File: config.mk
export PLATFORM = asap7
export DESIGN_NAME = layerio_wr_tracker_flat
export DESIGN_NICKNAME = d
export VERILOG_FILES = /design/src/rtl/layerio_wr_tracker_if.sv /design/src/rtl/layerio_wr_tracker.sv /design/src/flat_wrapper.sv
export SDC_FILE = /design/constraint.sdc
export NUM_CORES = 1
export LEC_CHECK = 0
export BUFFER_PORTS_ARGS = -buffer_cell BUFx4_ASAP7_75t_R
export CAP_MARGIN = 0
export CORE_UTILIZATION = 36
export CORNER = WC
export DETAILED_ROUTE_END_ITERATION = 7
export PLACE_DENSITY = 0.63
export SLEW_MARGIN = 0
export SYNTH_ARGS = -nofsm -noshare
export SYNTH_HDL_FRONTEND = slang
export SYNTH_SLANG_ARGS = --single-unit
File: constraint.sdc
# times in ps, capacitances in fF
create_clock -name clk -period 810 [get_ports clk]
set_clock_uncertainty 10 [all_clocks]
set_input_delay 162 -clock clk [delete_from_list [all_inputs] [get_ports clk]]
set_output_delay 162 -clock clk [all_outputs]
set_load 2 [all_outputs]
File: src/rtl/layerio_wr_tracker_if.sv
// Write-tracker bus: layer config handshake, write strobe and the steering/address results.
// Under LAYERIO_PINGPONG_EN, flat_addr carries an extra MSB and bank_sel is present.
interface layerio_wr_tracker_if #(
  parameter int CHANNELS = 4,
  parameter int DEPTH    = 1024,
  parameter int SIZE_W   = 16,
  parameter int W_W      = 10
);
  localparam int CW = $clog2(CHANNELS);
  localparam int BW = $clog2(DEPTH/CHANNELS);
`ifdef LAYERIO_PINGPONG_EN
  localparam int FW = $clog2(DEPTH) + 1;
`else
  localparam int FW = $clog2(DEPTH);
`endif

  logic                         cfg_valid;
  logic                         cfg_ready;
  logic [SIZE_W-1:0]            size;
  logic [W_W-1:0]               size_w;
  logic [W_W-1:0]               stride_w;
  logic [SIZE_W-1:0]            wr_offset;
  logic                         islastlayer;
  logic                         en;
  logic [CW-1:0]                chansel;
  logic [CHANNELS-1:0][BW-1:0]  chan_addr;
  logic [FW-1:0]                flat_addr;
  logic                         writing_layer_next;
  logic                         wrote_layer;
  logic                         cfg_err;
`ifdef LAYERIO_PINGPONG_EN
  logic                         bank_sel;

  modport master (output cfg_valid, size, size_w, stride_w, wr_offset, islastlayer, en,
                  input  cfg_ready, chansel, chan_addr, flat_addr, writing_layer_next,
                         wrote_layer, cfg_err, bank_sel);
  modport slave  (input  cfg_valid, size, size_w, stride_w, wr_offset, islastlayer, en,
                  output cfg_ready, chansel, chan_addr, flat_addr, writing_layer_next,
                         wrote_layer, cfg_err, bank_sel);
`else
  modport master (output cfg_valid, size, size_w, stride_w, wr_offset, islastlayer, en,
                  input  cfg_ready, chansel, chan_addr, flat_addr, writing_layer_next,
                         wrote_layer, cfg_err);
  modport slave  (input  cfg_valid, size, size_w, stride_w, wr_offset, islastlayer, en,
                  output cfg_ready, chansel, chan_addr, flat_addr, writing_layer_next,
                         wrote_layer, cfg_err);
`endif
endinterface

File: src/rtl/layerio_wr_tracker.sv
// Layer write tracker: steers writes across CHANNELS banks, generates remapped bank/flat addresses
// and pulses wrote_layer at layer end. Optional double-buffering via LAYERIO_PINGPONG_EN.

// Per-bank address counter with offset remap.
module layerio_wr_tracker_lane #(
  parameter int BW     = 8,
  parameter int CW     = 2,
  parameter int SIZE_W = 16
) (
  input  logic              clk,
  input  logic              reset,
  input  logic              inc,
  input  logic              clr,
  input  logic [SIZE_W-1:0] off,
  output logic [BW-1:0]     addr_map
);
  logic [BW-1:0] addr_q;

  always_ff @(posedge clk)
    if (reset || clr) addr_q <= '0;
    else if (inc)     addr_q <= addr_q + 1'b1;

  always_comb begin
    addr_map = addr_q;
    if (off == SIZE_W'(1))      addr_map = ~addr_q;
    else if (off != '0)         addr_map = addr_q - BW'(off >> CW);
  end
endmodule

module layerio_wr_tracker #(
  parameter int CHANNELS = 4,
  parameter int DEPTH    = 1024,
  parameter int SIZE_W   = 16,
  parameter int W_W      = 10,
  parameter int LATENCY  = 1
) (
  input  logic                 clk,
  input  logic                 reset,
  layerio_wr_tracker_if.slave  io
);
  localparam int CW = $clog2(CHANNELS);
  localparam int BW = $clog2(DEPTH/CHANNELS);
  localparam int AW = $clog2(DEPTH);

  typedef enum logic [1:0] {IDLE, WRITE, DONE} state_t;
  typedef struct packed {
    logic [CW-1:0]               chansel;
    logic [CHANNELS-1:0][BW-1:0] chan;
    logic [AW-1:0]               flat;
  } out_t;

  state_t            state;
  logic [SIZE_W-1:0] size_m1, off_q, count;
  logic [W_W-1:0]    size_w_m1, stride_m1, w, w_mod;
  logic [CW-1:0]     chansel_q;
  logic [AW-1:0]     flat_q;
  logic              cfg_ready_q, wrote_q, cfg_err_q;
  logic              cfg_ok, wr, wr_last;
  out_t              raw, out;

  assign cfg_ok  = (io.size != '0) && (io.size_w != '0) && (io.stride_w != '0);
  assign wr      = (state == WRITE) && io.en;
  assign wr_last = wr && (count == size_m1);

  always_ff @(posedge clk) begin
    if (reset) begin
      state       <= IDLE;
      size_m1     <= '0;
      size_w_m1   <= '0;
      stride_m1   <= '0;
      off_q       <= '0;
      count       <= '0;
      w           <= '0;
      w_mod       <= '0;
      chansel_q   <= '0;
      flat_q      <= '0;
      cfg_ready_q <= 1'b1;
      wrote_q     <= 1'b0;
      cfg_err_q   <= 1'b0;
    end else begin
      wrote_q <= 1'b0;
      case (state)
        IDLE: if (io.cfg_valid) begin
          if (cfg_ok) begin
            size_m1     <= io.size - 1'b1;
            size_w_m1   <= io.size_w - 1'b1;
            stride_m1   <= io.stride_w - 1'b1;
            off_q       <= io.wr_offset;
            cfg_ready_q <= 1'b0;
            state       <= WRITE;
          end else begin
            cfg_err_q <= 1'b1;
          end
        end
        WRITE: if (wr_last) begin
          count     <= '0;
          w         <= '0;
          w_mod     <= '0;
          chansel_q <= '0;
          flat_q    <= '0;
          wrote_q   <= !io.islastlayer;
          state     <= DONE;
        end else if (wr) begin
          count  <= count + 1'b1;
          flat_q <= flat_q + 1'b1;
          // Row wrap restarts the bank walk and overrides any bank advance.
          if (w == size_w_m1) begin
            w         <= '0;
            w_mod     <= '0;
            chansel_q <= '0;
          end else begin
            w <= w + 1'b1;
            if (w_mod == stride_m1) begin
              w_mod     <= '0;
              chansel_q <= chansel_q + 1'b1;
            end else begin
              w_mod <= w_mod + 1'b1;
            end
          end
        end
        default: begin
          cfg_ready_q <= 1'b1;
          state       <= IDLE;
        end
      endcase
    end
  end

  for (genvar i = 0; i < CHANNELS; i++) begin : g_lane
    layerio_wr_tracker_lane #(.BW(BW), .CW(CW), .SIZE_W(SIZE_W)) u_lane (
      .clk      (clk),
      .reset    (reset),
      .inc      (wr && (chansel_q == CW'(i))),
      .clr      (wr_last),
      .off      (off_q),
      .addr_map (raw.chan[i])
    );
  end

  assign raw.chansel = chansel_q;
  always_comb begin
    raw.flat = flat_q;
    if (off_q == SIZE_W'(1)) raw.flat = ~flat_q;
    else if (off_q != '0)    raw.flat = flat_q - AW'(off_q);
  end

  if (LATENCY == 0) begin : g_nopipe
    assign out = raw;
  end else begin : g_pipe
    out_t [LATENCY-1:0] stg;
    always_ff @(posedge clk)
      if (reset) stg <= '0;
      else       stg <= {stg, raw} >> $bits(out_t) * 0;
    assign out = stg[LATENCY-1];
  end

  assign io.cfg_ready          = cfg_ready_q;
  assign io.chansel            = out.chansel;
  assign io.chan_addr          = out.chan;
  assign io.writing_layer_next = wr_last;
  assign io.wrote_layer        = wrote_q;
  assign io.cfg_err            = cfg_err_q;

`ifdef LAYERIO_PINGPONG_EN
  logic bank_sel_q;
  always_ff @(posedge clk)
    if (reset)        bank_sel_q <= 1'b0;
    else if (wrote_q) bank_sel_q <= !bank_sel_q;
  assign io.bank_sel  = bank_sel_q;
  assign io.flat_addr = {bank_sel_q, out.flat};
`else
  assign io.flat_addr = out.flat;
`endif
endmodule

File: src/flat_wrapper.sv
// flat-port wrapper written by rule: the top's interface ports become plain ports
module layerio_wr_tracker_flat 
#(
  parameter int CHANNELS = 4,
  parameter int DEPTH    = 1024,
  parameter int SIZE_W   = 16,
  parameter int W_W      = 10,
  parameter int LATENCY  = 1
)
  (clk, reset, io_cfg_valid, io_size, io_size_w, io_stride_w, io_wr_offset, io_islastlayer, io_en, io_cfg_ready, io_chansel, io_chan_addr, io_flat_addr, io_writing_layer_next, io_wrote_layer, io_cfg_err);
  layerio_wr_tracker_if #(.CHANNELS(CHANNELS), .DEPTH(DEPTH), .SIZE_W(SIZE_W), .W_W(W_W)) io_i ();
  input  logic clk;
  input  logic reset;
  input wire logic [$bits(io_i.cfg_valid)-1:0] io_cfg_valid;
  input wire logic [$bits(io_i.size)-1:0] io_size;
  input wire logic [$bits(io_i.size_w)-1:0] io_size_w;
  input wire logic [$bits(io_i.stride_w)-1:0] io_stride_w;
  input wire logic [$bits(io_i.wr_offset)-1:0] io_wr_offset;
  input wire logic [$bits(io_i.islastlayer)-1:0] io_islastlayer;
  input wire logic [$bits(io_i.en)-1:0] io_en;
  output wire logic [$bits(io_i.cfg_ready)-1:0] io_cfg_ready;
  output wire logic [$bits(io_i.chansel)-1:0] io_chansel;
  output wire logic [$bits(io_i.chan_addr)-1:0] io_chan_addr;
  output wire logic [$bits(io_i.flat_addr)-1:0] io_flat_addr;
  output wire logic [$bits(io_i.writing_layer_next)-1:0] io_writing_layer_next;
  output wire logic [$bits(io_i.wrote_layer)-1:0] io_wrote_layer;
  output wire logic [$bits(io_i.cfg_err)-1:0] io_cfg_err;
  assign io_i.cfg_valid = io_cfg_valid;
  assign io_i.size = io_size;
  assign io_i.size_w = io_size_w;
  assign io_i.stride_w = io_stride_w;
  assign io_i.wr_offset = io_wr_offset;
  assign io_i.islastlayer = io_islastlayer;
  assign io_i.en = io_en;
  assign io_cfg_ready = io_i.cfg_ready;
  assign io_chansel = io_i.chansel;
  assign io_chan_addr = io_i.chan_addr;
  assign io_flat_addr = io_i.flat_addr;
  assign io_writing_layer_next = io_i.writing_layer_next;
  assign io_wrote_layer = io_i.wrote_layer;
  assign io_cfg_err = io_i.cfg_err;
  layerio_wr_tracker #(.CHANNELS(CHANNELS), .DEPTH(DEPTH), .SIZE_W(SIZE_W), .W_W(W_W), .LATENCY(LATENCY)) u_core (.clk(clk), .reset(reset), .io(io_i));
endmodule
### Yosys cells after proc, flatten, opt, wreduce, memory -nomap -nowiden

Cells that the tools add are included.

| storage, ports and cells | value |
|---|---|
| register bits after elaboration | 181 |
| word-level logic and storage cells | 116 |
| output and inout bits | 48 |

| operators by class | value |
|---|---|
| bitwise operators | 8 |
| mux-type cells | 32 |
| equal/unequal tests | 11 |
| reduce and logical (&&, ||, !) cells | 25 |
| add/sub/neg operators | 17 |

Operator list:

| kind | count |
|---|---|
| $mux 10 | 11 |
| $mux 8 | 8 |
| $add 8x1->8 const B | 4 |
| $mux 16 | 2 |
| $not 8->8 | 4 |
| $reduce_bool 16->1 | 2 |
| $sub 8x8->8 | 4 |
| $add 10x1->10 const B | 3 |
| $eq 10x10->1 | 2 |
| $reduce_bool 10->1 | 2 |
| $sub 10x1->10 const B | 2 |
| $add 16x1->16 const B | 1 |
| $eq 16x1->1 const B | 1 |
| $eq 16x16->1 | 1 |
| $sub 16x1->16 const B | 1 |
| $reduce_and 3->1 | 5 |
| $mux 2 | 7 |
| $not 10->10 | 1 |
| $sub 10x10->10 | 1 |
| $logic_and 1x1->1 | 8 |
| $eq 2x1->1 const B | 2 |
| $eq 2x2->1 const B | 2 |
| $logic_not 2->1 | 2 |
| $ne 2x2->1 const B | 2 |
| other kinds (12) | 15 |

### Logic depth before layout (Yosys ltp)

Gate-level depths: netlist of the first run.

| depth | value |
|---|---|
| depth in word-level cells | 6 |
| gate-level depth with buffers | 12 |
| mapped depth without buffers | 12 |

### By module

From an unflattened synthesis of the first run, not the netlist that was laid out.

| second synthesis, totals | value |
|---|---|
| cell total of the unflattened synthesis | 1185 |
| area total of the unflattened synthesis | 154.606 um^2 |

By module, submodules not included:

| module | instances | sequential area each (um^2) | area each (um^2) | cells an instance |
|---|---|---|---|---|
| layerio_wr_tracker | 1 | 43.448 | 107.513 | 813 |
| layerio_wr_tracker_lane (u_core.g_lane[0].u_lane ...) | 3 | 2.333 | 11.810 | 93 |
| layerio_wr_tracker_lane (u_core.g_lane[3].u_lane) | 1 | 2.333 | 11.664 | 93 |

### Worst setup path before layout of the first run

Ideal clock, no wire load.

| timing path | value |
|---|---|
| kind | in2reg |
| start | input io_size[4] |
| end | register u_core.stride_m1[0] |
| stages on the path | 10 |
| setup slack | 86.2 ps |
| arrival time | 686.2 ps |
| cell sequence | OR5x1 OR4x1 OR5x1 OAI21x1 NOR2x2 NAND2x2 BUFx6f BUFx3 OA211x2 BUFx2 |

| between the ends | value |
|---|---|
| word-level cells in the longest chain between the ends | 4 |

Ends and longest elaborated chain:

| what | line | RTL |
|---|---|---|
| start, declared | flat_wrapper.sv:15 | `input wire logic [$bits(io_i.size)-1:0] io_size;` |
| $reduce_bool 16->1 | layerio_wr_tracker.sv:61 | `assign cfg_ok = (io.size != '0) && (io.size_w != '0) && (io.stride_w != '0);` |
| $logic_and 1x1->1 (2 in a row) | layerio_wr_tracker.sv:61 |  |
| $reduce_and 3->1 (no source line) | -- |  |
| end signal, assigned | layerio_wr_tracker.sv:87 | `stride_m1 <= io.stride_w - 1'b1;` |
| end, declared | layerio_wr_tracker.sv:54 | `logic [W_W-1:0] size_w_m1, stride_m1, w, w_mod;` |

Every way passes these cells.
A chain may end at the register's enable or synchronous reset.

### Worst setup path in the final report of the first run

| timing path | value |
|---|---|
| start | register u_core.count[7] |
| end | output io_writing_layer_next |

| between the ends | value |
|---|---|
| word-level cells in the longest chain between the ends | 2 |

Ends and longest elaborated chain:

| what | line | RTL |
|---|---|---|
| start, declared | layerio_wr_tracker.sv:53 | `logic [SIZE_W-1:0] size_m1, off_q, count;` |
| start signal, assigned | layerio_wr_tracker.sv:104 | `count <= count + 1'b1;` |
| $eq 16x16->1 | layerio_wr_tracker.sv:63 | `assign wr_last = wr && (count == size_m1);` |
| $logic_and 1x1->1 | layerio_wr_tracker.sv:63 |  |
| end, declared | flat_wrapper.sv:25 | `output wire logic [$bits(io_i.writing_layer_next)-1:0] io_writing_layer_next;` |

Every way passes these cells.

==> out/results.ini, run 1 <==
[power_and_ir_drop]
peakVddDrop_mv = 1.48
p_per_area_mw_per_mm2 = 3480
p_leak_nw = 2000

[critical_path]
r2r-start = u_core.off_q[3]
max_stage_delay_ps = 109
worst-path-max-fanout = 10
worst_setup_path_start_kind = flip-flop
crit_path_cell_trace = XOR2x2 > OR4x1 > OR5x1 > OR4x2 > BUFx2 > INVx1 > BUFx4
worst-path-buf-inv = 3
worstPathArrival_ps = 613
crit_path_end_kind = output pin
critPathKind = flip-flop to output pin
required_ps = 638
slowest_stage = DFFHQNx1
critPathTopFamily = simple AND/OR/NAND/NOR gates
setup.worst_path.start = u_core.count[7]

[sta]
finalHoldViolCount = 0
slew_headroom_pct = 21.4
fin_crit_sh_pct = 96.9
rsz0062_at_grt = false
tightest_slew_ps = 252
tns_ps = 0
fmaxAchievable_ghz = 1.27
fin_ws_ps = 24.8
drv_slew = 0
setup_viol = 0
min_period_ps = 785

[cts]
root_buffer = BUFx4
ctsHoldBuffers = 0
ctsLongestPathBuffers = 2
cts_sinks = 181
cts_tree = done
cts_max_level = 4
clk_latency_ps = 129
path_clk_slew_ps = 27
numCtsBuffers = 17

[routing]
vias = 9215
drcViolationCount = 0
drt-initial-drc-count = 175
antenna_left = 0
drt_first_pass_iters = 4
viasPerCell = 6.96
route.m4.wl_um = 167
routed_wl_mm = 2.65
m3WireLength_mm = 1.30
wirelength_m2_mm = 1.13
wire_per_inst_um = 2.00

[synthesis]
yosys_register_bits = 181
synth_area_leaders = DFFHQNx1, XNOR2x2, NAND2x1, BUFx2, XOR2x2
synth_most_common_cell = DFFHQNx1
seq_area_frac_synth_pct = 36.1
ys_top_cells_by_count = DFFHQNx1, INVx1, BUFx2, NAND2x1, AND3x1
synth_top_area_share_pct = 36.1
synth_flop_cell = DFFHQNx1
netlist_area_um2 = 146
yosysTopAreaCell = DFFHQNx1
yosys_warnings = 1
synthArstFlopShare_pct = 0
synth_nets = 1197
synth_cell_types = 37
postSynthAreaPerCell_um2 = 0.129
synthCells = 1131

[floorplan]
dieHeight_um = 22.2
row_count = 74
design.core.area_um2 = 401
start_util_pct = 36.4
ios = 105
dieArea_um2 = 491
die_w_um = 22.2

[layout]
final_nets = 1231
antenna_cells = 0
drive_above_1_share_pct = 37.2
area_growth_pct = 9.68

[run]
maxCapViolCount = 0

[global_routing]
grt_max_degree = 57
use_m4_pct = 2.02
grt_pass1_vias = 8808
grt_overflow = 0
grt_use_m2_pct = 15.7
grt_usage_pct = 6.69
grt-busiest-layer = M2
use_m3_pct = 13.4
grt_pass1_wl_mm = 4.22

[placement]
gp_congestion = 0.546
port_buffers = 104
preCtsSetupSlack_ps = 31.1
detailed_place_hpwl_mm = 2.04

[hold_path]
min_from = io_islastlayer
worst_hold_path_type = primary input to flip-flop

[status]
status = finished, final reports clean

-- cell usage in the layout (no fill, tap or decap), types with 7 or more instances in the layout --
cell type and count:
DFFHQNx1 181, INVx1 111, BUFx4 105, NAND2x1 87
AND3x1 80, AND2x2 74, OR3x1 66, XNOR2x2 57
OAI21x1 53, OA211x2 48, XOR2x2 45, AO21x1 42
AOI21x1 28, MAJx2 23, OR2x2 22, OR4x1 21
BUFx10 17, BUFx2 15, NOR2x1 11, AOI211x1 11
OA21x2 10, FAx1 9, OR5x1 8, AO22x1 7
AO221x1 7
-- layout make-up --
type                    count  area (um2)
clock inverters             7       0.656
multi-input cells         731        80.6
repair buffers            122        12.1
inverters                 112        4.93
fillers                  1879         241
clock buffers              23        5.07
flip-flops and latches    181        52.8
well taps                 148        4.32
-- layer usage --
layer  share of wire (%)  vias to the layer above
M7                     0                        -
M6                     0                        0
M5                   2.0                        0
M4                   6.3                       62
M3                    49                      316
M2                    43                     5041
M1                     -                     3796
-- cells by family (layout without fill, tap and decap cells) --
group                    after synthesis  after routing  share of synthesized area [%]
flip-flops                           181            181                           36.1
AND/OR/NAND/NOR                      382            382                           23.6
XOR/XNOR                             102            102                           11.2
buffers and inverters                219            264                           8.82
AO/OA/AOI/OAI                        215            215                           17.0
adder cells (fa/ha/maj)               32             32                           3.32
-- path summary, 6_finish.rpt --
path,end,slack (ps),cells after the start
setup / recovery,io_writing_layer_next,25,7
hold / removal,u_core.io.wrote_layer,59,3
setup reg to reg,u_core.io.chan_addr[15],109,11
hold reg to reg,u_core.stride_m1[8],79,1
-- through the flow --
step | utilization (%) | total power, W | hold WS (ps) | std cells | instance area [um2]
after global placement | 38.5 | 0.000380 | 79.4 | 1291 | 154
after global routing | 40.0 | 0.000576 | 51.9 | 1324 | 160
after detailed placement | 38.5 | 0.000381 | 78.8 | 1291 | 154
final | 40.0 | 0.000559 | 59.0 | 1324 | 160
after floorplan | - | 0.000355 | 75.8 | 1131 | 146
after CTS | 39.9 | 0.000562 | 53.1 | 1321 | 160
-- registers in the layout (all words and copies together) (netlist names), 2 cells and up --
signal,count
u_core.g_lane.u_lane.addr_q,32
u_core.io.chan_addr,32
u_core.count,16
u_core.off_q,16
u_core.size_m1,16
u_core.flat_q,10
u_core.io.flat_addr,10
u_core.size_w_m1,10
u_core.stride_m1,10
u_core.w,10
u_core.w_mod,10
u_core.chansel_q,2
u_core.io.chansel,2
u_core.state,2
-- what timing repair did --
| item | CTS | global route |
|---|---|---|
| gates resized for setup | 0 | 1 |
| setup buffers | 0 | 3 |
| setup endpoints to repair | 0 | 1 |
-- power breakdown --
| part | switching [W] | internal [W] | total [W] |
|---|---|---|---|
| clock network | 0.0000781 | 0.000108 | 0.000186 |
| logic | 0.0000566 | 0.0000754 | 0.000133 |
| registers | 0.00000925 | 0.000229 | 0.000239 |
| total | 0.000144 | 0.000412 | 0.000559 |
-- worst reg2reg max path, stage by stage, from the launching register on --
cell	delay, ps
DFFHQNx1	104
INVx1	96
FAx1	81
INVx1	37
FAx1	45
MAJx2	60
MAJx2	48
MAJx2	45
AOI21x1	21
XNOR2x2	59
OR3x1	48
AOI21x1	18
Note: power is estimated with default switching activity, not from simulation.
==> run 2, diff against run 1 <==
- GPL_TIMING_DRIVEN: not set -> 0
- RECOVER_POWER: not set -> 25
==> run 2 against run 1 <==
Net effect:
- sequential power about the same
- wire length increased by 15%
- worst setup slack improved by 5.8 ps
- via count increased by 7.0%
- clock power increased by 5%
- critical path depth unchanged
- critical path type unchanged
==> out/results.ini, run 2 (same netlist as run 1, synthesis figures left out) <==
[status]
status = finished, final reports clean

[layout]
area_growth_pct = 14.6
fill_cells = 1998
final_cell_mix = DFFHQNx1, INVx1, BUFx4, BUFx2, NAND2x1
drive_above_1_share_pct = 41.7
multi_input_area_um2 = 80.6
seqCellArea_um2 = 52.8
antenna_cells = 0
stdcell_area_um2 = 168
final_nets = 1325
final_common_cell = DFFHQNx1

[cts]
ctsHoldBuffers = 0
path_clk_slew_ps = 27
cts_setup_buffers = 0
cts_tree = done
cts_max_level = 4
root_buffer = BUFx4
cts_sinks = 181
clk_latency_ps = 130
post_cts_resize_count = 0
ctsLongestPathBuffers = 2
numCtsBuffers = 17

[critical_path]
critPathKind = flip-flop to output pin
cp.depth = 7
reg2reg_depth = 11
crit_path_cell_trace = XOR2x2 > OR4x1 > OR4x1 > OR4x1 > BUFx2 > INVx1 > BUFx4
worst-path-buf-inv = 3
worstPathArrival_ps = 607
cp_common_cell = OR4x1
slowest_stage = DFFHQNx1
worst-path-max-fanout = 10
required_ps = 638
worst_setup_path_start_kind = flip-flop
max_stage_delay_ps = 103
crit_path_end_kind = output pin
critPathTopFamily = simple AND/OR/NAND/NOR gates

[global_routing]
grt_max_degree = 17
grt_pass1_wl_mm = 4.65
grt_overflow = 0
grt_usage_pct = 7.64
grt_pass1_vias = 9170

[sta]
drv_slew = 0
fin_crit_sh_pct = 96.2
fin_ws_ps = 30.6
setup_viol = 0
finalHoldViolCount = 0
slew_headroom_pct = 47.5
tightest_slew_ps = 168
fmaxAchievable_ghz = 1.28
min_period_ps = 779
rsz0062_at_grt = false

[placement]
place_area_um2 = 161
detailed_place_hpwl_mm = 2.37
port_buffers = 104
gp_congestion = 0.560
preCtsSetupSlack_ps = -22.2

[floorplan]
dieHeight_um = 22.2
design.core.area_um2 = 401
ios = 105
die_w_um = 22.2
start_util_pct = 36.4
row_count = 74
dieArea_um2 = 491

[routing]
antenna_left = 0
drt_first_pass_iters = 4
drcViolationCount = 0
wire_per_inst_um = 2.14
viasPerCell = 6.95
routed_wl_mm = 3.04
vias = 9858
drt-initial-drc-count = 196

[hold_path]
hold_depth = 3
worst_hold_path_type = primary input to flip-flop

[power_and_ir_drop]
p_leak_nw = 2140
p_per_area_mw_per_mm2 = 3440
peakVddDrop_mv = 1.34
power.total_w = 0.000577

[run]
maxCapViolCount = 0

run 2: through the flow:
step | cells | hold slack, ps | setup TNS, ps | utilization, %
2_1_floorplan | 1131 | 75.8 | 0 | -
3_3_place_gp | 1383 | 79.5 | -535 | 40.2
3_5_place_dp | 1383 | 80.2 | -493 | 40.2
4_1_cts | 1414 | 53.5 | 0 | 41.7
5_1_grt | 1419 | 48.4 | 0 | 41.8
6_report | 1419 | 57.8 | 0 | 41.8
run 2: worst min-delay path, delay by kind of cell:
kind | cells | cell delay [ps]
buffers and inverters | 2 | 37
AND/OR/NAND/NOR | 1 | 20
run 2: cell type report:
| class | instances | share of cell area, % |
|---|---|---|
| Sequential cell | 181 | 31.5 |
| Buffer | 107 | 4.77 |
| Timing Repair Buffer | 109 | 6.55 |
| Tap cell | 148 | 2.57 |
| Clock inverter | 6 | 0.322 |
| Multi-Input combinational cell | 731 | 48.1 |
| Inverter | 112 | 2.92 |
| Clock buffer | 25 | 3.30 |
run 2: path summary, 6_finish.rpt:
kind | from | slack, ps | endpoint
worst min register to register | u_core.stride_m1[8] | 80 | u_core.stride_m1[8]
worst max-delay path | u_core.count[3] | 31 | io_writing_layer_next
worst min-delay path | io_islastlayer | 58 | u_core.io.wrote_layer
worst max register to register | u_core.off_q[3] | 111 | u_core.io.chan_addr[15]
run 2: layer usage:
metal	vias up	GRT usage (%)	routed length, um
M1	3985	-	-
M5	0	1.73	72
M3	445	16.0	1510
M6	0	0	0
M4	59	2.43	239
M2	5369	17.0	1220
M7	-	0	0
run 2: power by group:
part / internal (W) / total, W / switching (W)
Sequential: 0.000229 / 0.000237 / 0.00000757
Combinational: 0.0000808 / 0.000144 / 0.0000615
Clock: 0.000116 / 0.000195 / 0.0000795
Total: 0.000426 / 0.000577 / 0.000149
==> run 3, diff against run 2 <==
- CELL_PAD_IN_SITES_DETAIL_PLACEMENT: not set -> 0
- CELL_PAD_IN_SITES_GLOBAL_PLACEMENT: not set -> 2
- PLACE_DENSITY: 0.63 -> not set
- PLACE_DENSITY_LB_ADDON: not set -> 0.1
==> run 3 against run 2 <==
Net effect:
- global-route usage is 0.79 points higher
- core utilization down 0.14 points
- sequential power is essentially flat
- clock power is 9% lower
- first-iteration DRC count is 4.6% lower
- register-to-register slack worse by 7 ps
==> out/results.ini, run 3 (same netlist as run 1, synthesis figures left out) <==
[status]
status = finished, final reports clean

[sta]
tightest_slew_ps = 176
fin_ws_ps = 30.7
rsz0062_at_grt = false
finalHoldViolCount = 0
fin_crit_sh_pct = 96.2
drv_slew = 0
fmaxAchievable_ghz = 1.28
min_period_ps = 779
setup_viol = 0
whs_ps = 59.7
slew_headroom_pct = 45.1

[floorplan]
dieHeight_um = 22.2
ios = 105
die_w_um = 22.2
dieArea_um2 = 491
design.core.area_um2 = 401
start_util_pct = 36.4
row_count = 74

[layout]
final_nets = 1326
final_common_cell = DFFHQNx1
antenna_cells = 0
final_cell_mix = DFFHQNx1, INVx1, BUFx2, BUFx4, NAND2x1
area_growth_pct = 14.2
drive_above_1_share_pct = 41.8
stdcell_area_um2 = 167
fill_cells = 2093
fin_util_pct = 41.6

[placement]
preCtsSetupSlack_ps = -35.6
place_area_um2 = 161
gp_congestion = 0.556
port_buffers = 104
detailed_place_hpwl_mm = 2.58

[power_and_ir_drop]
p_per_area_mw_per_mm2 = 3350
peakVddDrop_mv = 1.28
power.total_w = 0.000560
p_leak_nw = 2120

[routing]
vias = 9733
viasPerCell = 6.85
wire_per_inst_um = 2.34
routed_wl_mm = 3.33
drcViolationCount = 0
antenna_left = 0
drt-initial-drc-count = 187
drt_first_pass_iters = 4

[critical_path]
worst_setup_path_start_kind = flip-flop
crit_path_cell_trace = XOR2x2 > OR4x1 > OR5x1 > OR4x1 > BUFx2 > INVx1 > BUFx4
max_stage_delay_ps = 102
ff2ff_setup_slack_ps = 103
reg2reg_depth = 11
crit_path_end_kind = output pin
worstPathArrival_ps = 607
critPathTopFamily = simple AND/OR/NAND/NOR gates
slowest_stage = DFFHQNx1
cp.depth = 7
setup.worst_path.start = u_core.count[7]
worst-path-max-fanout = 10
required_ps = 638
worst-path-buf-inv = 3
r2r-start = u_core.off_q[3]
r2r-end = u_core.io.chan_addr[15]
critPathCapture = io_writing_layer_next
critPathKind = flip-flop to output pin
cp_common_cell = OR4x1

[hold_path]
worst_hold_path_type = primary input to flip-flop

[global_routing]
grt_usage_pct = 8.43
grt_pass1_wl_mm = 5.02
grt_max_degree = 17
grt_overflow = 0
grt_pass1_vias = 9177

[cts]
clk_latency_ps = 130
root_buffer = BUFx4
path_clk_slew_ps = 25
ctsLongestPathBuffers = 2
cts_max_level = 4
cts_tree = done
numCtsBuffers = 17
cts_sinks = 181
ctsHoldBuffers = 0

[run]
maxCapViolCount = 0

-- run 3: cell count changes in the layout (fill, tap and decap cells not counted) --
cell / before / now
BUFx2: 104 / 108
BUFx4f: 3 / 5
BUFx24: 3 / 1
INVx5: 2 / 1
INVx6: 1 / 0
-- run 3: power breakdown --
group / internal [W] / switching [W]
clock network: 0.000101 / 0.0000764
registers: 0.000229 / 0.00000754
logic: 0.0000809 / 0.0000624
-- run 3: worst min-delay path: cells and delay by family --
family	cells	cell delay (ps)
buf+inv	2	36
simple gates	1	21
-- run 3: how the worst min path moves through the flow --
stage | startpoint | endpoint | depth (start not counted)
4_1_cts | io_islastlayer | u_core.io.wrote_layer | 3
2_1_floorplan | u_core.size_m1[2] | u_core.size_m1[2] | 1
5_1_grt | io_islastlayer | u_core.io.wrote_layer | 3
3_5_place_dp | u_core.stride_m1[8] | u_core.stride_m1[8] | 1
3_3_place_gp | u_core.stride_m1[8] | u_core.stride_m1[8] | 1
6_report | io_islastlayer | u_core.io.wrote_layer | 3
-- run 3: area by class of cell --
type | instances | area [um2] | share of cell area [%]
repair buffers | 110 | 11.1 | 6.61
clock inverters | 4 | 0.321 | 0.192
clock buffers | 28 | 5.10 | 3.05
inverters | 112 | 4.90 | 2.93
plain buffers | 107 | 8.00 | 4.79
well taps | 148 | 4.32 | 2.58
multi-input cells | 731 | 80.6 | 48.2
flip-flops and latches | 181 | 52.8 | 31.6
-- run 3: metrics by stage --
| step | TNS, ps | instances |
|---|---|---|
| 6_report | 0 | 1421 |
| 3_5_place_dp | -1164 | 1383 |
| 5_1_grt | 0 | 1421 |
| 4_1_cts | 0 | 1415 |
| 2_1_floorplan | 0 | 1131 |
| 3_3_place_gp | -1220 | 1383 |
-- run 3: timing repair --
item | 4_1_cts | 5_1_grt
gates resized for setup | 0 | 0
endpoints found under the setup margin | 0 | 1
setup buffers | 0 | 6
-- run 3: per-layer routing --
layer  global-route usage (%)  vias to the layer above  wire, um
M1                          -                     3988         -
M2                       18.6                     5405      1390
M3                       18.4                      268      1720
M4                       1.88                       72       149
M5                       1.88                        0        72
M6                          0                        0         0
M7                          0                        -         0
